**config.mk**
```make
export PLATFORM = asap7
export DESIGN_NAME = addr_mode_sequencer
export DESIGN_NICKNAME = d
export VERILOG_FILES = /design/src/rtl/addr_mode_sequencer_pkg.sv /design/src/rtl/addr_mode_sequencer_index_adder.sv /design/src/rtl/addr_mode_sequencer.sv
export SDC_FILE = /design/constraint.sdc
export NUM_CORES = 1
export LEC_CHECK = 0
export BUFFER_PORTS_ARGS = -buffer_cell BUFx2_ASAP7_75t_R
export CAP_MARGIN = 10
export CORE_ASPECT_RATIO = 1.1
export CORE_MARGIN = 1
export CORE_UTILIZATION = 59
export CORNER = WC
export DETAILED_ROUTE_END_ITERATION = 8
export PLACE_DENSITY = 0.89
export SYNTH_ARGS = -nofsm -noshare
export SYNTH_HDL_FRONTEND = slang
export SYNTH_SLANG_ARGS = --single-unit
export TNS_END_PERCENT = 10
```
**constraint.sdc**
```tcl
# times in ps, capacitances in fF
create_clock -name clk -period 1180 [get_ports clk]
set_input_delay 177 -clock clk [delete_from_list [all_inputs] [get_ports clk]]
set_output_delay 177 -clock clk [all_outputs]
set_load 0.5 [all_outputs]
```
**src/rtl/addr_mode_sequencer_pkg.sv**
```systemverilog
// Shared mode codes, FSM state encoding and default build options for the operand/EA sequencer.
// Latency: none, declarations only.
// Backpressure: not applicable.
package addr_mode_sequencer_pkg;

    // Addressing-mode codes, identical to the ones the decoder emits; 10..15 are illegal
    typedef enum logic [3:0] {
        MODE_IMP   = 4'd0,
        MODE_IMM   = 4'd1,
        MODE_ZPG   = 4'd2,
        MODE_ZPG_X = 4'd3,
        MODE_ZPG_Y = 4'd4,
        MODE_ABS   = 4'd5,
        MODE_ABS_X = 4'd6,
        MODE_ABS_Y = 4'd7,
        MODE_IND_X = 4'd8,
        MODE_IND_Y = 4'd9
    } mode_e;

    typedef enum logic [2:0] {
        ST_IDLE   = 3'd0,
        ST_OP_LO  = 3'd1,
        ST_OP_HI  = 3'd2,
        ST_ZP_IDX = 3'd3,
        ST_PTR_LO = 3'd4,
        ST_PTR_HI = 3'd5,
        ST_FIX    = 3'd6,
        ST_DONE   = 3'd7
    } state_e;

    localparam bit DEF_ZP_WRAP      = 1'b1;
    localparam bit DEF_PAGE_PENALTY = 1'b1;
    localparam bit DEF_IDX_DUMMY    = 1'b1;

    function automatic logic mode_legal(input logic [3:0] m);
        return (m <= 4'd9);
    endfunction

    // Modes indexed by Y; every other indexed mode uses X
    function automatic logic mode_uses_y(input mode_e m);
        return (m == MODE_ZPG_Y) || (m == MODE_ABS_Y) || (m == MODE_IND_Y);
    endfunction

endpackage

```
**src/rtl/addr_mode_sequencer_index_adder.sv**
```systemverilog
// 8+8 index adder shared by zero-page indexing, the IND_X pointer and the page-fix path.
// Latency: combinational.
// Backpressure: none, pure function of its inputs.
module ea_index_adder #(
    parameter bit ZP_WRAP = 1'b1
) (
    input  logic [7:0]  base,
    input  logic [7:0]  idx,
    output logic [7:0]  sum,
    output logic        carry,
    output logic [15:0] zp_ea
);

    logic [8:0] full;

    assign full  = {1'b0, base} + {1'b0, idx};
    assign sum   = full[7:0];
    assign carry = full[8];
    // Zero-page result either stays in page 0 or lets the carry spill into page 1
    assign zp_ea = ZP_WRAP ? {8'h00, full[7:0]} : {7'h00, full};

endmodule

```
**src/rtl/addr_mode_sequencer.sv**
```systemverilog
// Operand-fetch / effective-address sequencer: walks operand and pointer bytes, returns a 16-bit EA.
// Latency: 1 (IMP) to 5 cycles from start to ea_valid, plus one cycle per rdy=0 cycle.
// Backpressure: rdy=0 freezes state and bus outputs, suppresses pc_inc and ea_valid; start ignored while busy.
module addr_mode_sequencer
    import addr_mode_sequencer_pkg::*;
#(
    parameter bit ZP_WRAP      = DEF_ZP_WRAP,
    parameter bit PAGE_PENALTY = DEF_PAGE_PENALTY,
    parameter bit IDX_DUMMY    = DEF_IDX_DUMMY
) (
    input  logic        clk,
    input  logic        res,
    input  logic        rdy,
    input  logic        start,
    input  logic [3:0]  mode,
    input  logic        force_fix,
    input  logic [7:0]  data_in,
    input  logic [7:0]  x_reg,
    input  logic [7:0]  y_reg,
    output logic        pc_inc,
    output logic        addr_src,
    output logic [15:0] addr_out,
    output logic [15:0] ea,
    output logic        ea_valid,
    output logic        page_cross,
    output logic        busy,
    output logic        illegal
);

    state_e      state_q, state_d;
    mode_e       mode_q;
    logic        force_q;
    logic [7:0]  x_q, y_q;
    logic [7:0]  lo_q, hi_q, ptr_q;
    logic [15:0] ea_q;
    logic        cross_q;
    logic        illegal_q;

    logic        launch, bad_mode;
    logic        lo_ld, hi_ld, ptr_ld, ea_ld;
    logic [7:0]  ptr_val;
    logic [15:0] ea_val;
    logic        cross_val;

    logic [7:0]  add_base, add_idx, add_sum;
    logic        add_carry;
    logic [15:0] add_zp_ea;
    logic        need_fix;
    logic [7:0]  ptr_next;
    logic [7:0]  hi_bus_adj, hi_reg_adj;

    // The index joins the fetched operand byte directly when there is no dummy cycle, else the latched low byte
    assign add_base = (state_q == ST_OP_LO) ? data_in : lo_q;
    assign add_idx  = mode_uses_y(mode_q) ? y_q : x_q;

    ea_index_adder #(.ZP_WRAP(ZP_WRAP)) u_adder (
        .base  (add_base),
        .idx   (add_idx),
        .sum   (add_sum),
        .carry (add_carry),
        .zp_ea (add_zp_ea)
    );

    assign need_fix   = force_q | (add_carry & PAGE_PENALTY);
    assign ptr_next   = ptr_q + 8'd1;
    assign hi_bus_adj = data_in + {7'h00, add_carry};
    assign hi_reg_adj = hi_q + {7'h00, add_carry};

    // State register
    always_ff @(posedge clk or posedge res) begin
        if (res) state_q <= ST_IDLE;
        else     state_q <= state_d;
    end

    // Next state, bus outputs and datapath load strobes; every load is gated by rdy
    always_comb begin
        state_d   = state_q;
        pc_inc    = 1'b0;
        addr_src  = 1'b0;
        addr_out  = 16'h0000;
        ea_valid  = 1'b0;
        launch    = 1'b0;
        bad_mode  = 1'b0;
        lo_ld     = 1'b0;
        hi_ld     = 1'b0;
        ptr_ld    = 1'b0;
        ptr_val   = 8'h00;
        ea_ld     = 1'b0;
        ea_val    = 16'h0000;
        cross_val = 1'b0;
        case (state_q)
            ST_IDLE: begin
                if (rdy && start) begin
                    if (mode_legal(mode)) begin
                        launch  = 1'b1;
                        // IMP has no address; ea keeps the previous result
                        state_d = (mode == MODE_IMP) ? ST_DONE : ST_OP_LO;
                    end else begin
                        bad_mode = 1'b1;
                    end
                end
            end
            ST_OP_LO: begin
                pc_inc = rdy;
                if (rdy) begin
                    lo_ld = 1'b1;
                    case (mode_q)
                        MODE_IMM, MODE_ZPG: begin
                            ea_ld   = 1'b1;
                            ea_val  = {8'h00, data_in};
                            state_d = ST_DONE;
                        end
                        MODE_ZPG_X, MODE_ZPG_Y: begin
                            if (IDX_DUMMY) begin
                                state_d = ST_ZP_IDX;
                            end else begin
                                ea_ld   = 1'b1;
                                ea_val  = add_zp_ea;
                                state_d = ST_DONE;
                            end
                        end
                        MODE_IND_X: begin
                            if (IDX_DUMMY) begin
                                state_d = ST_ZP_IDX;
                            end else begin
                                ptr_ld  = 1'b1;
                                ptr_val = add_sum;
                                state_d = ST_PTR_LO;
                            end
                        end
                        MODE_IND_Y: begin
                            ptr_ld  = 1'b1;
                            ptr_val = data_in;
                            state_d = ST_PTR_LO;
                        end
                        default: state_d = ST_OP_HI;
                    endcase
                end
            end
            ST_OP_HI: begin
                pc_inc = rdy;
                if (rdy) begin
                    hi_ld = 1'b1;
                    if (mode_q == MODE_ABS) begin
                        ea_ld   = 1'b1;
                        ea_val  = {data_in, lo_q};
                        state_d = ST_DONE;
                    end else if (need_fix) begin
                        state_d = ST_FIX;
                    end else begin
                        ea_ld     = 1'b1;
                        ea_val    = {hi_bus_adj, add_sum};
                        cross_val = add_carry;
                        state_d   = ST_DONE;
                    end
                end
            end
            ST_ZP_IDX: begin
                addr_src = 1'b1;
                addr_out = {8'h00, lo_q};
                if (rdy) begin
                    if (mode_q == MODE_IND_X) begin
                        ptr_ld  = 1'b1;
                        ptr_val = add_sum;
                        state_d = ST_PTR_LO;
                    end else begin
                        ea_ld   = 1'b1;
                        ea_val  = add_zp_ea;
                        state_d = ST_DONE;
                    end
                end
            end
            ST_PTR_LO: begin
                addr_src = 1'b1;
                addr_out = {8'h00, ptr_q};
                if (rdy) begin
                    lo_ld   = 1'b1;
                    state_d = ST_PTR_HI;
                end
            end
            ST_PTR_HI: begin
                addr_src = 1'b1;
                addr_out = {8'h00, ptr_next};
                if (rdy) begin
                    hi_ld = 1'b1;
                    if (mode_q == MODE_IND_X) begin
                        ea_ld   = 1'b1;
                        ea_val  = {data_in, lo_q};
                        state_d = ST_DONE;
                    end else if (need_fix) begin
                        state_d = ST_FIX;
                    end else begin
                        ea_ld     = 1'b1;
                        ea_val    = {hi_bus_adj, add_sum};
                        cross_val = add_carry;
                        state_d   = ST_DONE;
                    end
                end
            end
            ST_FIX: begin
                // Dummy read at the uncorrected address while the high byte is fixed up
                addr_src = 1'b1;
                addr_out = {hi_q, add_sum};
                if (rdy) begin
                    ea_ld     = 1'b1;
                    ea_val    = {hi_reg_adj, add_sum};
                    cross_val = add_carry;
                    state_d   = ST_DONE;
                end
            end
            ST_DONE: begin
                ea_valid = rdy;
                if (rdy) state_d = ST_IDLE;
            end
            default: state_d = ST_IDLE;
        endcase
    end

    // Launch context, fetched bytes, pointer and result registers
    always_ff @(posedge clk or posedge res) begin
        if (res) begin
            mode_q    <= MODE_IMP;
            force_q   <= 1'b0;
            x_q       <= 8'h00;
            y_q       <= 8'h00;
            lo_q      <= 8'h00;
            hi_q      <= 8'h00;
            ptr_q     <= 8'h00;
            ea_q      <= 16'h0000;
            cross_q   <= 1'b0;
            illegal_q <= 1'b0;
        end else begin
            illegal_q <= bad_mode;
            if (launch) begin
                mode_q  <= mode_e'(mode);
                force_q <= force_fix;
                x_q     <= x_reg;
                y_q     <= y_reg;
            end
            if (lo_ld)  lo_q  <= data_in;
            if (hi_ld)  hi_q  <= data_in;
            if (ptr_ld) ptr_q <= ptr_val;
            if (ea_ld) begin
                ea_q    <= ea_val;
                cross_q <= cross_val;
            end
        end
    end

    assign ea         = ea_q;
    assign page_cross = cross_q & ea_valid;
    assign busy       = (state_q != ST_IDLE);
    assign illegal    = illegal_q;

endmodule

```
==> results.sh <==
export IMPL_num_io_pins=71
export IMPL_synth_cells=541
export IMPL_clkTransAtPathRegs_ps=31
export IMPL_cts_sinks=66
export IMPL_placed_area_sq_um=79.07
export IMPL_m3_usage_pct=24.88
export IMPL_p_leak_nw=802.6
export IMPL_ir_drop_v=0.002764
export IMPL_area_delta_synth_final_pct=14.01
export IMPL_dr_total_vias=5704
export IMPL_reg2reg_from="mode_q[2]$_DFFE_PP0P_"
export IMPL_post_cts_repair_setup_buffers=0
export IMPL_grt_usage_pct=11.61
export IMPL_setup_violations=0
export IMPL_yosysSeqAreaShare_pct=35.16
export IMPL_htreeDepth=3
export IMPL_period_needed_ps=1123
export IMPL_grt_first_pass_wirelength_mm=2.488
export IMPL_path_cells="INVx1, OA211x2, OR3x1, NAND2x1, OA21x2, NAND2x1, FAx1, INVx1, FAx1, INVx1, MAJx2, OAI21x1, AO21x1, MAJx2, XNOR2x2, AO221x1, BUFx2"
export IMPL_layout_common_cells="BUFx2 (77), DFFASRHQNx1 (66), TIEHIx1 (66), OA21x2 (56), INVx1 (52)"
export IMPL_slowest_stage="DFFASRHQNx1"
export IMPL_cts_made_buffers=9
export IMPL_slew_violations=0
export IMPL_drv_cap=0
export IMPL_cp_data_arrival_time_ps=946
export IMPL_clock_path_buffers=2
export IMPL_die_area_sq_um=168.6
export IMPL_outcome="finished clean"
export IMPL_cts_resized_gates=0
export IMPL_drt_iter0_drc=113
export IMPL_layout_drive_gt1_share_pct=37.58
export IMPL_hold_viol_final=0
export IMPL_setup_worst_path_start_class="flip-flop"
export IMPL_place_inst=728
export IMPL_fp_row_count=42
export IMPL_max_freq_mhz=890.6
export IMPL_r2r_end="ea[15]$_DFFE_PP0P_"
export IMPL_fillers=599
export IMPL_cts_hold_buffers=0
export IMPL_fin_cells=744
export IMPL_final_common_cell="BUFx2"
export IMPL_hold_end="ptr_q[2]$_DFFE_PP0P_"
export IMPL_antenna_cells=0
export IMPL_grt_remaining_overflow=0
export IMPL_endpoint_kind="output port"
export IMPL_slew_headroom_pct=30.54
export IMPL_synth_seq_cells=66
export IMPL_worst_pin_slew_ps=222.3
export IMPL_hp_class="reg -> reg"
export IMPL_fp_dieW_microns=12.47
export IMPL_drcViolationCount=0
export IMPL_fin_area_sq_um=81.14
export IMPL_post_route_period_util_pct=95.15
export IMPL_crit_type="reg -> out"
export IMPL_cts_tree="done"
export IMPL_skew_ps=6.593
export IMPL_use_m2_pct=25.11
export IMPL_crit_required_ps=1003
export IMPL_path_delay_family="compound AO/OA/AOI/OAI gates"
export IMPL_tns_ps=0
export IMPL_cts_root_buf="BUFx4"
export IMPL_crit_path_start="mode_q[2]$_DFFE_PP0P_"
export IMPL_top_usage_layer="M2"
export IMPL_yosysWarnings=1
export IMPL_grt_pass1_vias=5029
export IMPL_r2r_setup_slack_ps=191
export IMPL_reg2regPathDepth=17
export IMPL_rsz0062_at_grt="no"
export IMPL_cpMostUsedCell="INVx1"
export IMPL_synth_main_ff_cell="DFFASRHQNx1"
export IMPL_avgSynthCellArea_sq_um=0.1315
export IMPL_hpwl_mm=1.201
export IMPL_finalPower_uw=438.0
export IMPL_grt_max_degree=39
export IMPL_ys_types=38
export IMPL_die_h_microns=13.52
export IMPL_wl_per_cell_microns=2.133
export IMPL_gp_congestion=0.6399
export IMPL_nets=690
export IMPL_use_m4_pct=3.241
export IMPL_crit_fanout=12
export IMPL_routed_wl_mm=1.587
export IMPL_path_buf_inv=4
export IMPL_start_util_pct=60.21
export IMPL_synthArstFlopShare_pct=100.0
export IMPL_routed_via_density=7.667
export IMPL_hold_depth=1
export IMPL_first_pass_iters=4
export IMPL_cpPeakStageDelay_ps=142
export IMPL_powerDensity_nw_per_um2=5399
export IMPL_syn_area_sq_um=71.17
export IMPL_port_buffers=70
export IMPL_hp_start="ptr_q[2]$_DFFE_PP0P_"
export IMPL_fp_coreArea_sq_um=118.2
export IMPL_clock_latency_ps=92
export IMPL_drtAntennaViolNets=0
-- synth_stat cells (11+ instances only) --
cell type | instances | area, sq um
DFFASRHQNx1 | 66 | 25.02
OA21x2 | 56 | 5.715
INVx1 | 53 | 2.318
NAND2x1 | 51 | 4.461
AO21x1 | 42 | 3.674
BUFx2 | 33 | 2.406
NOR2x1 | 29 | 2.537
AND2x2 | 24 | 2.100
AO32x1 | 16 | 1.866
OR3x1 | 16 | 1.400
AO221x1 | 14 | 2.041
OR2x2 | 14 | 1.225
AND3x1 | 12 | 1.050
OA211x2 | 12 | 1.400
XNOR2x2 | 12 | 1.925
XOR2x2 | 12 | 1.925
AOI21x1 | 11 | 1.283
-- cells by family (layout without fill, tap and decap cells) --
family | after synthesis | count (layout) | synth area share [%]
compound gates | 182 | 182 | 29.19
simple gates | 164 | 164 | 20.55
buf+inv | 95 | 149 | 7.765
flops | 66 | 66 | 35.16
xor+xnor | 24 | 24 | 5.409
fa+ha+maj | 9 | 9 | 1.864
other cells | 1 | 66 | 0.06146
-- sequential cells by signal, indices dropped and copies added (netlist names), 3 cells and up --
signal and cells:
mode_q 4, state_q 3, lo_q 8, ptr_q 8, hi_q 8, ea 16
x_q 8, y_q 8
-- worst max path at each step --
stage | cells past startpoint | end
final | 17 | addr_out[7]
after global routing | 17 | addr_out[7]
after CTS | 17 | addr_out[7]
after detailed placement | 17 | addr_out[7]
after global placement | 17 | addr_out[7]
after floorplan | 16 | addr_out[7]
-- report_power, final --
group | switching, mW | internal (mW) | total (mW)
registers | 0.0296 | 0.0873 | 0.117
logic | 0.129 | 0.149 | 0.278
clock network | 0.0178 | 0.0252 | 0.0430
-- stage by stage --
step,utilization [%],hold slack [ps],setup WS (ps)
3_5_place_dp,66.90,94.72,166.3
4_1_cts,68.65,94.54,61.74
6_report,68.65,95.30,57.17
3_3_place_gp,66.90,92.17,187.4
2_1_floorplan,-,88.34,259.9
5_1_grt,68.65,97.42,23.52
-- cell type report --
cell class              count  area, sq um  area share (%)
repair buffers             76        5.540           6.828
well taps                  84        2.449           3.019
clock buffers              16        2.070           2.552
flip-flops and latches     66        25.02           30.84
inverters                  57        2.595           3.199
tie cells                  66        2.887           3.558
multi-input cells         379        40.58           50.01
-- worst reg2reg max path: stages (launching register included) --
cell         delay (ps)
DFFASRHQNx1         142
INVx1                83
OA211x2              66
OR3x1                67
NAND2x1              26
OA21x2               40
NAND2x1              19
FAx1                 31
INVx1                33
MAJx2                48
MAJx2                48
OA211x2              56
OA21x2               42
OA31x2               38
OAI21x1              19
BUFx2               101
AO22x1               79
AO21x1               25
-- metal layers --
metal  wire length (microns)  up-vias
M3                       840      502
M6                         0        0
M1                         -     2060
M4                       201       71
M5                        48        0
M7                         0        -
M2                       496     3071
Note: power is estimated with default switching activity, not from simulation.
